`config.mk`:
```
export PLATFORM = ihp-sg13g2
export DESIGN_NAME = ps2_frame_rx_flat
export DESIGN_NICKNAME = d
export VERILOG_FILES = /design/src/rtl/ps2_frame_rx_pkg.sv /design/src/rtl/ps2_frame_rx_if.sv /design/src/rtl/ps2_frame_rx_sync_fifo.sv /design/src/rtl/ps2_frame_rx.sv /design/src/flat_wrapper.sv
export SDC_FILE = /design/constraint.sdc
export NUM_CORES = 1
export LEC_CHECK = 0
export BUFFER_PORTS_ARGS = -buffer_cell sg13g2_buf_2
export CAP_MARGIN = 20
export CORE_UTILIZATION = 45
export DETAILED_ROUTE_END_ITERATION = 8
export GPL_TIMING_DRIVEN = 0
export REMOVE_ABC_BUFFERS = 1
export SYNTH_ARGS = -nofsm -noshare
export SYNTH_HDL_FRONTEND = slang
export SYNTH_HIERARCHICAL = 1
export SYNTH_SLANG_ARGS = --single-unit
```
`constraint.sdc`:
```
create_clock -name clk -period 2.2 [get_ports clk]
set_clock_uncertainty 0.15 [all_clocks]
set_input_delay 0.66 -clock clk [delete_from_list [all_inputs] [get_ports clk]]
set_output_delay 0.66 -clock clk [all_outputs]
set_load 0.1 [all_outputs]
```
`src/rtl/ps2_frame_rx_pkg.sv`:
```
// Shared PS/2 receive definitions: frame geometry, prefix bytes, receiver state encoding.
// The downstream scan-code display stage imports this package too.
package ps2_pkg;

    localparam int         PS2_FRAME_BITS = 11;
    localparam logic [7:0] PS2_BREAK      = 8'hF0;
    localparam logic [7:0] PS2_EXT        = 8'hE0;

    typedef enum logic [1:0] {
        IDLE,
        RECV,
        CHECK
    } ps2_rx_state_e;

    // Frame is held LSB-first: [0]=start, [8:1]=data, [9]=odd parity, [10]=stop.
    function automatic logic ps2_frame_ok(input logic [PS2_FRAME_BITS-1:0] f);
        return f[PS2_FRAME_BITS-1] && (^f[PS2_FRAME_BITS-2:1]);
    endfunction

endpackage

```
`src/rtl/ps2_frame_rx_if.sv`:
```
// PS/2 receiver bus: device-side serial lines plus the show-ahead byte FIFO read side.
// master = device model / consumer, slave = the receiver.
interface ps2_frame_rx_if;

    logic       ps2_clk;
    logic       ps2_data;
    logic       rd_en;
    logic [7:0] data;
    logic       ready;
    logic       overflow;
    logic       frame_err;

    modport master (
        output ps2_clk, ps2_data, rd_en,
        input  data, ready, overflow, frame_err
    );

    modport slave (
        input  ps2_clk, ps2_data, rd_en,
        output data, ready, overflow, frame_err
    );

endinterface

```
`src/rtl/ps2_frame_rx_sync_fifo.sv`:
```
// Show-ahead synchronous FIFO with wrap-bit pointers; head reads as zero while empty.
// A pop in the same cycle frees a slot, so a write to a full FIFO is accepted then.
module sync_fifo #(
    parameter int DATA_W = 8,
    parameter int DEPTH  = 8
) (
    input  logic              clk,
    input  logic              clrn,
    input  logic              wr_en,
    input  logic [DATA_W-1:0] wr_data,
    input  logic              rd_en,
    output logic [DATA_W-1:0] rd_data,
    output logic              full,
    output logic              empty
);

    localparam int AW = $clog2(DEPTH);

    logic [AW:0]       wptr_q, wptr_d;
    logic [AW:0]       rptr_q, rptr_d;
    logic [DATA_W-1:0] mem_q [DEPTH];
    logic              rd_fire, wr_fire;

    assign empty   = (wptr_q == rptr_q);
    assign full    = (wptr_q[AW] != rptr_q[AW]) && (wptr_q[AW-1:0] == rptr_q[AW-1:0]);
    assign rd_fire = rd_en && !empty;
    assign wr_fire = wr_en && (!full || rd_fire);
    assign rd_data = empty ? '0 : mem_q[rptr_q[AW-1:0]];

    always_comb begin
        wptr_d = wptr_q + {{AW{1'b0}}, wr_fire};
        rptr_d = rptr_q + {{AW{1'b0}}, rd_fire};
    end

    always_ff @(posedge clk) begin
        if (!clrn) begin
            wptr_q <= '0;
            rptr_q <= '0;
        end else begin
            wptr_q <= wptr_d;
            rptr_q <= rptr_d;
        end
    end

    always_ff @(posedge clk) begin
        if (wr_fire) mem_q[wptr_q[AW-1:0]] <= wr_data;
    end

endmodule

```
`src/rtl/ps2_frame_rx.sv`:
```
// PS/2 frame receiver: synchronises the device lines, shifts in 11-bit frames on ps2_clk
// falling edges, validates stop/parity and queues good scan-code bytes in a FIFO.
module ps2_frame_rx
    import ps2_pkg::*;
#(
    parameter int FIFO_DEPTH  = 8,
    parameter int SYNC_STAGES = 3,
    parameter int TIMEOUT_CYC = 50000
) (
    input logic           clk,
    input logic           clrn,
    ps2_frame_rx_if.slave bus
);

    localparam int TW = $clog2(TIMEOUT_CYC + 1);

    logic [SYNC_STAGES-1:0]    clk_sync_q, dat_sync_q;
    ps2_rx_state_e             state_q;
    logic [3:0]                cnt_q;
    logic [PS2_FRAME_BITS-1:0] shreg_q;
    logic [TW-1:0]             to_q;
    logic                      frame_err_q, overflow_q;
    logic                      fall, bit_in, frame_ok, wr_en, pop, fifo_full, fifo_empty;

    assign fall     = clk_sync_q[SYNC_STAGES-1] && !clk_sync_q[SYNC_STAGES-2];
    assign bit_in   = dat_sync_q[SYNC_STAGES-1];
    assign frame_ok = ps2_frame_ok(shreg_q);
    assign wr_en    = (state_q == CHECK) && frame_ok;
    assign pop      = bus.rd_en && bus.ready;

    always_ff @(posedge clk) begin
        if (!clrn) begin
            clk_sync_q <= '1;
            dat_sync_q <= '1;
        end else begin
            clk_sync_q <= {clk_sync_q[SYNC_STAGES-2:0], bus.ps2_clk};
            dat_sync_q <= {dat_sync_q[SYNC_STAGES-2:0], bus.ps2_data};
        end
    end

    // Shift new bits in at the top so the start bit ends up in bit 0 after 11 edges.
    always_ff @(posedge clk) begin
        if (fall && (state_q == RECV || (state_q == IDLE && !bit_in)))
            shreg_q <= {bit_in, shreg_q[PS2_FRAME_BITS-1:1]};
    end

    always_ff @(posedge clk) begin
        if (!clrn) begin
            state_q     <= IDLE;
            cnt_q       <= '0;
            to_q        <= '0;
            frame_err_q <= 1'b0;
        end else begin
            frame_err_q <= 1'b0;
            if (fall)                  to_q <= '0;
            else if (state_q == RECV)  to_q <= to_q + TW'(1);
            case (state_q)
                IDLE: begin
                    if (fall && !bit_in) begin
                        cnt_q   <= 4'd1;
                        state_q <= RECV;
                    end
                end
                RECV: begin
                    if (fall) begin
                        cnt_q <= cnt_q + 4'd1;
                        if (cnt_q == 4'(PS2_FRAME_BITS - 1)) state_q <= CHECK;
                    end else if (to_q == TW'(TIMEOUT_CYC - 1)) begin
                        // Device stalled mid-frame: drop the partial frame and report it.
                        state_q     <= IDLE;
                        cnt_q       <= '0;
                        to_q        <= '0;
                        frame_err_q <= 1'b1;
                    end
                end
                CHECK: begin
                    state_q     <= IDLE;
                    cnt_q       <= '0;
                    frame_err_q <= !frame_ok;
                end
                default: state_q <= IDLE;
            endcase
        end
    end

    // A pop clears the sticky flag; a drop can only happen when no pop frees a slot.
    always_ff @(posedge clk) begin
        if (!clrn)                          overflow_q <= 1'b0;
        else if (pop)                       overflow_q <= 1'b0;
        else if (wr_en && fifo_full)        overflow_q <= 1'b1;
    end

    sync_fifo #(
        .DATA_W (8),
        .DEPTH  (FIFO_DEPTH)
    ) u_fifo (
        .clk     (clk),
        .clrn    (clrn),
        .wr_en   (wr_en),
        .wr_data (shreg_q[8:1]),
        .rd_en   (bus.rd_en),
        .rd_data (bus.data),
        .full    (fifo_full),
        .empty   (fifo_empty)
    );

    assign bus.ready     = !fifo_empty;
    assign bus.overflow  = overflow_q;
    assign bus.frame_err = frame_err_q;

endmodule

```
`src/flat_wrapper.sv`:
```
// flat-port wrapper written by rule: the top's interface ports become plain ports
module ps2_frame_rx_flat import ps2_pkg::*;
#(
    parameter int FIFO_DEPTH  = 8,
    parameter int SYNC_STAGES = 3,
    parameter int TIMEOUT_CYC = 50000
)
  (clk, clrn, bus_ps2_clk, bus_ps2_data, bus_rd_en, bus_data, bus_ready, bus_overflow, bus_frame_err);
  ps2_frame_rx_if bus_i ();
  input logic clk;
  input logic clrn;
  input wire logic [$bits(bus_i.ps2_clk)-1:0] bus_ps2_clk;
  input wire logic [$bits(bus_i.ps2_data)-1:0] bus_ps2_data;
  input wire logic [$bits(bus_i.rd_en)-1:0] bus_rd_en;
  output wire logic [$bits(bus_i.data)-1:0] bus_data;
  output wire logic [$bits(bus_i.ready)-1:0] bus_ready;
  output wire logic [$bits(bus_i.overflow)-1:0] bus_overflow;
  output wire logic [$bits(bus_i.frame_err)-1:0] bus_frame_err;
  assign bus_i.ps2_clk = bus_ps2_clk;
  assign bus_i.ps2_data = bus_ps2_data;
  assign bus_i.rd_en = bus_rd_en;
  assign bus_data = bus_i.data;
  assign bus_ready = bus_i.ready;
  assign bus_overflow = bus_i.overflow;
  assign bus_frame_err = bus_i.frame_err;
  ps2_frame_rx #(.FIFO_DEPTH(FIFO_DEPTH), .SYNC_STAGES(SYNC_STAGES), .TIMEOUT_CYC(TIMEOUT_CYC)) u_core (.clk(clk), .clrn(clrn), .bus(bus_i));
endmodule
```
==> results of run 1 <==
==> kinds of logic (layout without fill, tap and decap cells) <==
logic type                Yosys count  count (layout)  share of synthesized area
buffers and inverters              35              92                     0.0368
other                               2             112                    0.00147
DFF                               112             112                      0.557
and+or+nand+nor                   131             131                      0.116
xor gates and xnor gates           29              29                     0.0427
muxes                              96              96                      0.209
AOI/OAI and AO/OA                  38              38                     0.0370
==> where the power goes <==
group | total, W | switching [W] | internal (W)
Combinational | 0.0000546 | 0.0000417 | 0.0000128
Clock | 0.00165 | 0.000560 | 0.00109
Sequential | 0.00276 | 0.00000266 | 0.00275
==> per-layer routing <==
metal   part of all wire  track usage
Metal2              0.55        0.176
Metal3              0.44        0.106
Metal4             0.012            0
Metal5                 0            0
==> how the worst min path moves through the flow <==
| stage | endpoint | slack (ns) | cells past startpoint | startpoint |
|---|---|---|---|---|
| finish | u_core/dat_sync_q[1]$_SDFF_PN1_ | 0.12 | 1 | u_core/dat_sync_q[0]$_SDFF_PN1_ |
| global route | u_core/dat_sync_q[1]$_SDFF_PN1_ | 0.12 | 1 | u_core/dat_sync_q[0]$_SDFF_PN1_ |
| CTS | u_core/clk_sync_q[1]$_SDFF_PN1_ | 0.12 | 1 | u_core/clk_sync_q[0]$_SDFF_PN1_ |
| detailed placement | u_core/dat_sync_q[2]$_SDFF_PN1_ | 0.11 | 1 | u_core/dat_sync_q[1]$_SDFF_PN1_ |
| global placement | u_core/dat_sync_q[2]$_SDFF_PN1_ | 0.10 | 1 | u_core/dat_sync_q[1]$_SDFF_PN1_ |
| floorplan | u_core/clk_sync_q[1]$_SDFF_PN1_ | 0.10 | 1 | u_core/clk_sync_q[0]$_SDFF_PN1_ |
==> registers in the layout, summed over array words and instances (netlist names) <==
register              cells
u_core/cnt_q              4
u_core/dat_sync_q         3
u_core/u_fifo/rptr_q      4
u_core/clk_sync_q         3
u_core/bus.overflow       1
u_core/shreg_q           10
u_core/u_fifo/wptr_q      4
u_core/to_q              16
u_core/u_fifo/mem_q      64
u_core/state_q            2
u_core/bus.frame_err      1
==> timing repair <==
action / 4_1_cts / 5_1_grt
endpoints found under the setup margin: 73 / 25
setup buffers: 16 / 1
pin swaps: 2 / 1
hold buffers: 0 / 0
resized for setup: 30 / 20
==> per-stage QoR <==
stage	hold slack, ns	setup TNS, ns	setup WS (ns)	std cells	total power [W]
after floorplan	0.102	-3.53	-0.287	531	0.00282
after global placement	0.104	-51.29	-0.800	546	0.00283
after CTS	0.120	0	0.00362	609	0.00448
after global routing	0.124	-0.0277	-0.0149	610	0.00457
after detailed placement	0.108	-18.30	-0.416	578	0.00283
final	0.116	0	0.0649	610	0.00446
==> area by class of cell <==
| class | count | area (um^2) |
|---|---|---|
| tie cells | 112 | 813 |
| inverters | 13 | 74.4 |
| fillers | 1082 | 9230 |
| repair buffers | 62 | 800 |
| clock buffers | 17 | 749 |
| multi-input cells | 294 | 4010 |
| flip-flops and latches | 112 | 5490 |
==> cells in the final DEF (no fill, tap or decap), drive strengths merged, types with 3 or more instances in the layout <==
master and count:
nor2 31, nand2b 16, nand3 10, mux4 16, xnor2 15, a21oi 17, nor2b 9, nand4 8
nor3 8, and4 3, a22oi 4, tiehi 112, xor2 14, buf 79, inv 13, mux2 80
dfrbpq 112, and2 6, nand2 31, or3 3, o21ai 14
==> results.txt, run 1 <==
* Routed length on Metal3: 7.11 mm
* Crit path required time: 1.39 ns
* Core area: 21,200 um^2
- Clock-pin transition on the worst setup and hold timing paths: approximately 0.030 ns
* Worst skew pair latency: 0.31 ns
* Flop2flop setup slack: 0.15 ns
- Antenna violations before repair: 0
- Setup repair after global routing could not meet its margin everywhere.
- Number of cells produced by synthesis: 443
* Final cell area excluding filler cells: 11,900 um^2
- Outcome: finished, violations left
- Well-Tap Cells: 0
- Share of the cycle needed by the critical path after routing: 0.971
* Count of distinct cell types in the synthesized netlist: 32
* Sequential element share of the synthesized area: 0.557
- In this run the worst setup path begins at u_core/u_fifo/rptr_q[2]$_SDFF_PN0_.
- Average wire per standard cell: 26.5 um
- A synthesized cell averages 22.2 um^2.
- The first global-routing pass estimated between 20 and 30 mm of wire.
- Synth Flop Type: sg13g2_dfrbpq_1
- The worst setup path is of the flip-flop to primary output kind.
* Total Die Area: 33,500 um^2
- Number of hold violations in the final report: 0
- The tree is rooted in a sg13g2_buf_8.
- Compared with the post-synthesis result, the final layout area differs by 21.2%.
* Top cell type's share of synthesized area: 0.557
- Net total in the final layout: between 600 and 700
- The number of buffers and inverters on the critical path is 4.
- Flip-flop and latch count after synthesis: roughly 110
* Crit path depth: 7
* Number of DRC violations after detailed routing: 0
- The synthesized design spends more area on one cell type than any other, namely sg13g2_dfrbpq_1.
* CP startpoint kind: flip-flop
- Initial Utilization: 0.465
* Reg2Reg Depth: 11
- Largest stage delay on the critical path: 0.22 ns
- Cell Area, Placed: 10,700 um^2
- In the final routing, the length of wire on Metal2 measures 8.88 mm.
- Top cells by area, synth: sg13g2_dfrbpq_1, sg13g2_mux2_1, sg13g2_mux4_1, sg13g2_nand2_1, sg13g2_nor2_1
- STA puts the critical path data arrival time at 1.33 ns.
- Vias in the first global route: 3,706
- The H-tree was split into 4 levels.
- Critical path fanouts, max: 8
- Via count: 3,460
- Overall die width: 183 um
- Once layout is complete, the utilization of the core stands at 0.564.
- Standard cell with the maximum stage delay on the critical path: sg13g2_and4_2
* Total gr overflow: 0
- Number of optimization iterations in the first detailed-route pass: 4
- Number of slew-limit violations in the final report: 0
- Antenna violation net count after detailed routing: 0
- Vias per std cell: 5.67
- After synthesis, the most frequently instantiated cells are sg13g2_dfrbpq_1, sg13g2_mux2_1, sg13g2_nand2_1, sg13g2_nor2_1, sg13g2_a21oi_1.
* Critical Path Sink Type: primary output
* Most instantiated library cell after synthesis: sg13g2_dfrbpq_1
- On the critical path the largest part of the delay comes from buffers and inverters.
* Number of rows in the core area: 38
- The critical path goes through buf_8, buf_8, xnor2_1, and4_2, buf_4, a21oi_1, buf_8.
- For this design, the sink count on the clock tree is 112.
- Buffers inserted during clock tree synthesis total 17.
- The count of buffers added on input and output ports is 15.
- Worst-margin pin slew: 0.359 ns
- Number of max-fanout violations in the final report: 1
- Of the cells placed in the final design, the portion with a size suffix greater than 1 is 0.116.
* Number of failing setup endpoints in the final timing report: 0
* Routed length on Metal4: ~190 um
- Worst r2r dst: u_core/u_fifo/mem_q[7][7]$_DFFE_PP_
* Initial DRC count: 153
- For this design the ratio of total power to cell area is 374 nW/um^2.
- The analysis attributes to cell leakage a power of 654 nW.
* Slew HR: 0.857
* Number of warnings issued by yosys: 5
- For this run, the total global-route usage over all layers was measured as 0.0686.
* Number of max-capacitance violations reported: 0
- Violations in the final reports: fanout limit
- I/O pins: 16
* Maximum number of pins on one net before global-route repair: 17
- Largest vdd supply drop: 5100 uV
* Post-Synthesis Cell Area: 9850 um^2
- For the finished layout, the period the worst path requires is ~2.1 ns.
- Detailed Route WL: approximately 16 mm
* Clock tree from TritonCTS: built
- Clock Path Buffers: 2
- In this design, the critical path's most frequently occurring cell is sg13g2_buf_8.
- Estimated wirelength of the detail-placed design: 11.4 mm
- Static timing analysis puts the maximum clock frequency at about 470 MHz.
* Hold Path Class: flip-flop to flip-flop
- Worst r2r src: u_core/shreg_q[8]$_DFFE_PP_
* Overall die height: 183 um
- The congestion estimate from routability-driven global placement came to 0.457.
- Destination of the critical timing path: bus_data[3]
- 0 antenna diodes ended up in the layout.
Power figures use the tool's default switching activity.
==> inputs of run 2 (changes only) <==
==> constraint.sdc (replaced) <==
create_clock -name clk -period 2.2 [get_ports clk]
set_clock_uncertainty 0.15 [all_clocks]
set_input_delay 0.55 -clock clk [delete_from_list [all_inputs] [get_ports clk]]
set_output_delay 0.55 -clock clk [all_outputs]
set_load 0.1 [all_outputs]
==> results.txt, run 2 (synthesized netlist as in run 1, its figures left out) <==
- The layout has approximately 1,100 filler cells.
- Final cell area excluding filler cells: ~12,000 um^2
- Setup repair after global routing missed its margin: no
* Antenna violations before repair: 0
- In this design, the stage delay of the slowest critical-path cell is 0.24 ns.
* Switch Pwr: 0.000601 W
- Critical Path Sink Type: primary output
* Crit path required time: 1.50 ns
* PD cells: approximately 380 nW/um^2
- The share of total power dissipated in sequential elements is 0.618.
- From bottom edge to top edge, the die measures 183 um.
* Minimum hold slack: approximately 0.12 ns
- The final layout contains routed wiring with a total length of 16.2 mm.
- Diodes inserted: 0
* Clock Path Buffers: 2
- Cell total after placement: 578
- Largest vdd supply drop: 2830 uV
* Share of power burned in combinational logic: 0.012
- Worst r2r src: u_core/shreg_q[2]$_DFFE_PP_
* Worst-path cell chain: buf_8, buf_8, xnor2_1, and4_2, buf_4, a21oi_1, buf_4
* Clock period minus worst slack: roughly 2.1 ns
* Wire length of the first global-routing pass: about 25 mm
- Clock network fraction of total power: 0.369
- Critical path fanouts, max: 8
- Number of optimization iterations in the first detailed-route pass: 4
* Number of max-fanout violations in the final report: 1
- Total Die Area: between 30,000 and 40,000 um^2
* Number of I/O port buffers: 15
- TritonCTS Buffers: 17
- Worst skew pair latency: 0.30 ns
* Initial Utilization: 0.465
* Number of DRC violations after detailed routing: 0
- WS Path Type: flip-flop to primary output
* Share of post-route cells with drive strength above 1: 0.0969
- Number of slew-limit violations in the final report: 0
- The multi-input combinational cells in the finished layout cover a total of 3990 um^2.
- Flop2flop setup slack: roughly 0.16 ns
- The finished layout holds 609 standard cells, fillers aside.
- Summed over all cells, the static leakage comes to about 660 nW.
- Internal power summed over all cells: 0.00385 W
* Max Clk Rate: around 480 MHz
- Outcome: finished, violations left
- Vias in the first global route: 3,723
* CP startpoint kind: flip-flop
- The startpoint identified for the worst hold timing path is u_core/dat_sync_q[1]$_SDFF_PN1_.
* Layout-stage area growth over the synthesis result: 19.6%
* Number of sinks on the clock net: 112
- Detailed routing inserted a total of ~3,500 vias.
* Worst hold path depth: 1
- Initial DRC count: 148
* Core area: between 20,000 and 25,000 um^2
- Hold repair after CTS inserted 0 buffers.
- Entering global routing, the biggest net connects 17 pins.
- Clock tree synthesis selected as its root buffer the cell sg13g2_buf_8.
* Cell Area, Placed: 10,700 um^2
- The worst register-to-register path ends at u_core/u_fifo/mem_q[7][7]$_DFFE_PP_.
- Vias per std cell: 5.70
- I/O pins: 16
- Number of hold violations in the final report: 0
* Hold Path Class: flip-flop to flip-flop
- Number of rows in the core area: 38
- Estimated wirelength of the detail-placed design: 11.4 mm
- For the pin with the worst max-slew slack, the measured transition is 0.357 ns.
- On the critical path, the stage with the largest delay is an instance of sg13g2_and4_2.
- For this run the aggregate overflow at the end of global routing stands at 0.
- Data arrives at the worst endpoint at around 1.4 ns.
- In the final layout, flip-flops and latches occupy 5490 um^2.
* Overall die width: about 180 um
- Dividing the detail-routed wire length by the instance count gives 26.6 um.
- Final RePlAce weighted congestion: 0.457
* Max reg flops: between 60 and 70
- In the global route stage, overall resource usage came out at 0.0686.
* Number of max-capacitance violations reported: 0
* Reg2Reg Depth: 11
* Antenna violation net count after detailed routing: 0
* CTS HTree Levels: 4
- Setup violations remaining at the end of the flow were counted as 0.
- Terminating pin of the worst hold path: u_core/dat_sync_q[2]$_SDFF_PN1_
* Well-Tap Cells: 0
* Slew HR: 0.858
- Net total in the final layout: roughly 600
* Share of the cycle needed by the critical path after routing: 0.952
* Violations in the final reports: fanout limit
* Sw Share: 0.135
* Clock-pin transition on the worst setup and hold timing paths: roughly 0.03 ns
* Clock tree from TritonCTS: built
- Most frequent cells in the layout: sg13g2_dfrbpq_1, sg13g2_tiehi, sg13g2_mux2_1
-- run 2: cell types whose count changed in the layout (fill, tap and decap cells not counted) --
cell / before / now
sg13g2_buf_1: 19 / 22
sg13g2_inv_1: 11 / 12
sg13g2_buf_8: 16 / 5
sg13g2_dfrbpq_1: 109 / 112
sg13g2_a21oi_2: 4 / 0
sg13g2_a21oi_1: 13 / 17
sg13g2_dfrbpq_2: 3 / 0
sg13g2_buf_2: 18 / 17
sg13g2_buf_4: 10 / 18
sg13g2_inv_2: 2 / 1
-- run 2: final cells by class --
cell class | instances | area share
Clock buffer | 17 | 0.0636
Multi-Input combinational cell | 294 | 0.339
Tie cell | 112 | 0.0690
Timing Repair Buffer | 61 | 0.0568
Inverter | 13 | 0.00616
Sequential cell | 112 | 0.466
-- run 2: through the flow --
stage          setup TNS (ns)  worst slack, ns  utilization  total power (W)
3_3_place_gp           -50.30           -0.800        0.496          0.00283
3_5_place_dp           -17.31           -0.322        0.507          0.00283
2_1_floorplan           -2.54           -0.177            -          0.00282
5_1_grt                     0         0.000233        0.557          0.00457
6_report                    0            0.105        0.557          0.00446
4_1_cts                     0           0.0183        0.555          0.00448
-- run 2: worst max path at each step --
| stage | start | endpoint | slack [ns] | cells after the start |
|---|---|---|---|---|
| after global routing | u_core/u_fifo/rptr_q[0]$_SDFF_PN0_ | bus_data[4] | 0.0002 | 5 |
| after floorplan | u_core/u_fifo/rptr_q[1]$_SDFF_PN0_ | bus_data[0] | -0.18 | 3 |
| final | u_core/u_fifo/rptr_q[2]$_SDFF_PN0_ | bus_data[4] | 0.10 | 7 |
| after global placement | u_core/u_fifo/rptr_q[1]$_SDFF_PN0_ | u_core/u_fifo/mem_q[7][6]$_DFFE_PP_ | -0.80 | 4 |
| after CTS | u_core/u_fifo/rptr_q[2]$_SDFF_PN0_ | bus_data[4] | 0.02 | 7 |
| after detailed placement | u_core/u_fifo/rptr_q[2]$_SDFF_PN0_ | u_core/u_fifo/mem_q[0][6]$_DFFE_PP_ | -0.32 | 7 |
-- run 2: repair_timing --
item / in CTS / in global routing
setup buffers: 16 / 0
resized for setup: 21 / 9
pin swaps: 2 / 0
setup endpoints to repair: 73 / 25
hold endpoints to repair: 0 / 0
-- run 2: power groups by stage --
| stage | logic, W | clock network [W] | registers (W) |
|---|---|---|---|
| final | 0.0000545 | 0.00165 | 0.00276 |
| after global routing | 0.0000635 | 0.00175 | 0.00275 |
| after CTS | 0.0000515 | 0.00168 | 0.00275 |
| after detailed placement | 0.0000514 | 0 | 0.00278 |
| after global placement | 0.0000460 | 0 | 0.00278 |
| after floorplan | 0.0000352 | 0 | 0.00278 |
-- run 2: routing by layer --
layer   wire length (um)  GRT usage
Metal4               252   0.000403
Metal3              7150      0.106
Metal5                 0          0
Metal2              8770      0.175
-- run 2: critical path, delay by kind of cell, from the launching register on --
kind | cells | cell delay (ns)
DFF | 1 | 0.23
and+or+nand+nor | 1 | 0.24
AOI/OAI and AO/OA | 1 | 0.05
xor gates and xnor gates | 1 | 0.10
buffers and inverters | 4 | 0.49
==> inputs of run 3 (changes only) <==
==> constraint.sdc (replaced) <==
create_clock -name clk -period 2.2 [get_ports clk]
set_clock_uncertainty 0.15 [all_clocks]
set_input_delay 0.22 -clock clk [delete_from_list [all_inputs] [get_ports clk]]
set_output_delay 0.22 -clock clk [all_outputs]
set_load 0.1 [all_outputs]
==> results.txt, run 3 (synthesized netlist as in run 1, its figures left out) <==
- The number of clock buffers added by TritonCTS is 17.
- Final RePlAce weighted congestion: 0.457
- The H-tree was split into 4 levels.
* Detailed Route WL: about 16 mm
- Number of optimization iterations in the first detailed-route pass: 4
- Headroom to the max-slew limit came out at 0.821.
* Overall global routing resource usage: 0.0686
* Largest vdd supply drop: approximately 4700 uV
* Total gr overflow: 0
* Number of sinks on the clock net: between 100 and 150
* Metal4 track demand over resource: 0.00107
- The first global-routing pass estimated 25.4 mm of wire.
- Diodes inserted: 0
* Data arrival time of the critical path: around 2.1 ns
- Antenna violation net count after detailed routing: 0
- The min-delay analysis places its worst path in the category primary input to flip-flop.
- After filler insertion, the fill cell instance count of the layout stands at approximately 1,100.
* Critical Path Sink Type: flip-flop
- Internal power comes to 0.00386 W.
- After clock tree synthesis, the clock-pin slew on the worst setup and hold paths is 0.03 ns.
* Crit path required time: 2.23 ns
* CP startpoint kind: flip-flop
* Share of post-route cells with drive strength above 1: 0.0866
- Vias in the first global route: 3,710
* Max reg flops: 64
* Final setup TNS: 0 ns
- Net total in the final layout: approximately 620
- Outcome: finished, violations left
- Of the total power, the clock network draws 0.369.
* Critical path fanouts, max: 8
- Overall die height: 183 um
* Well-Tap Cells: 0
- Dividing the detail-routed via count by the number of cells gives roughly 5.7.
- Initial Utilization: 0.465
- Worst slack after detailed placement: -0.322 ns
- Of the total power, registers draw 0.618.
- Sw Share: 0.135
- In this run the core area contains 38 standard-cell rows.
- Metal2 usage in global routing: 0.175
- In the routed design, unresolved DRC markers number 0.
* Metal3 Track Usage GR: 0.106
* Worst r2r dst: u_core/u_fifo/mem_q[7][7]$_DFFE_PP_
* WS Path Type: flip-flop to flip-flop
- Core area: 21,200 um^2
- Of the total power, combinational logic draws 0.013.
* Clock period minus worst slack: 2.06 ns
- Flop2flop setup slack: 0.14 ns
- Max Clk Rate: 484 MHz
- Number of max-capacitance violations reported: 0
- Via count: 3,509
- Overall die width: 183 um
* Maximum number of pins on one net before global-route repair: 17
* Layer with the highest usage after global routing: Metal2
- For the worst flop-to-flop path, the logic depth is 8.
- In this run the worst setup path begins at u_core/u_fifo/rptr_q[2]$_SDFF_PN0_.
- During I/O placement, the number of pins put on the boundary was 16.
- The cell sitting at the root of the clock tree is a sg13g2_buf_8.
- The number of max-fanout violations in the final report came to 1.
* Worst Min Path Start: clrn
- In this run the critical register-to-register path is launched from u_core/u_fifo/rptr_q[2]$_SDFF_PN0_.
- Average wire per standard cell: roughly 27 um
- Antenna violations before repair: 0
- Terminating pin of the worst hold path: u_core/bus.overflow$_SDFFE_PP0P_
- Number of hold violations in the final report: 0
* PD cells: 381 nW/um^2
- Setup repair after global routing missed its margin: no
* Total Die Area: approximately 33,000 um^2
* Setup slack of the critical path after layout: around 0.14 ns
- The library cells used most frequently in the layout, excluding fill and tap cells, are sg13g2_dfrbpq_1, sg13g2_tiehi, sg13g2_mux2_1.
- Relative to the synthesized area, the layout overhead comes to 18.9%.
- TritonCTS built the clock tree.
- Switch Pwr: 0.000602 W
- In this run the deepest clock path goes through 2 buffers.
* Share of the cycle needed by the critical path after routing: 0.938
- At the later pin of the worst-skew pair, clock insertion delay measures 0.30 ns.
- Initial DRC count: 172
- Worst-margin pin slew: 0.448 ns
- Worst hold path depth: 4
- Leakage power: between 600 and 700 nW
- After legalization and detailed placement, the total HPWL measured 11.4 mm.
- The checks that failed: fanout limit.
- The final count of pins violating max slew was 0.
- Setup violations remaining at the end of the flow were counted as 0.
* Number of I/O port buffers: 15
run 3: changes by cell type in the layout (fill, tap and decap cells not counted):
cell,delta
sg13g2_buf_1,+6
sg13g2_buf_2,+10
sg13g2_buf_4,-13
sg13g2_buf_8,-2
sg13g2_dlygate4sd3_1,+2
sg13g2_inv_1,+1
sg13g2_inv_2,-1
run 3: stage by stage:
| step | util | hold slack, ns | area, um^2 | total power (W) | instances |
|---|---|---|---|---|---|
| finish | 0.553 | 0.0663 | 11700 | 0.00446 | 612 |
| global route | 0.553 | 0.0706 | 11700 | 0.00457 | 612 |
| CTS | 0.553 | 0.0649 | 11700 | 0.00449 | 612 |
| detailed placement | 0.507 | 0.108 | 10700 | 0.00283 | 578 |
| global placement | 0.496 | 0.104 | 10500 | 0.00283 | 546 |
| floorplan | - | 0.102 | 10400 | 0.00282 | 531 |
run 3: per-layer routing:
metal | wire length, um | part of all wire
Metal4 | 248 | 0.015
Metal3 | 7130 | 0.44
Metal5 | 0 | 0
Metal2 | 8860 | 0.55
run 3: area by class of cell:
type | count | area, um^2 | area share
Clock buffer | 17 | 749 | 0.0640
Inverter | 13 | 70.8 | 0.00604
Multi-Input combinational cell | 294 | 3990 | 0.341
Sequential cell | 112 | 5490 | 0.469
Tie cell | 112 | 813 | 0.0694
Timing Repair Buffer | 64 | 601 | 0.0513
run 3: worst max-delay path: stages, from the launching register on:
cell and delay (ns):
sg13g2_dfrbpq_1 0.21, sg13g2_buf_1 0.18, sg13g2_buf_2 0.21, sg13g2_xnor2_1 0.14
sg13g2_nand4_1 0.24, sg13g2_buf_1 0.21, sg13g2_o21ai_1 0.21, sg13g2_buf_4 0.22
sg13g2_mux2_1 0.18
run 3: power groups by stage:
stage / sequential [W] / clock [W] / combinational, W
floorplan: 0.00278 / 0 / 0.0000352
global placement: 0.00278 / 0 / 0.0000460
detailed placement: 0.00278 / 0 / 0.0000514
CTS: 0.00275 / 0.00168 / 0.0000536
global route: 0.00275 / 0.00175 / 0.0000657
finish: 0.00276 / 0.00165 / 0.0000567
run 3: timing repair:
item                                    4_1_cts  5_1_grt
endpoints found under the hold margin         2        0
setup buffers                                16        0
hold buffers                                  2        0
endpoints found under the setup margin       73       18
resized for setup                             4        4
pin swaps                                     6        0
run 3: worst max-delay path by stage:
stage	end	slack, ns	cells after the start
2_1_floorplan	u_core/u_fifo/mem_q[7][0]$_DFFE_PP_	-0.05	4
3_3_place_gp	u_core/u_fifo/mem_q[7][6]$_DFFE_PP_	-0.80	4
3_5_place_dp	u_core/u_fifo/mem_q[0][6]$_DFFE_PP_	-0.32	7
4_1_cts	u_core/u_fifo/mem_q[7][1]$_DFFE_PP_	0.05	11
5_1_grt	u_core/u_fifo/mem_q[7][7]$_DFFE_PP_	0.006	8
6_report	u_core/u_fifo/mem_q[7][7]$_DFFE_PP_	0.14	8
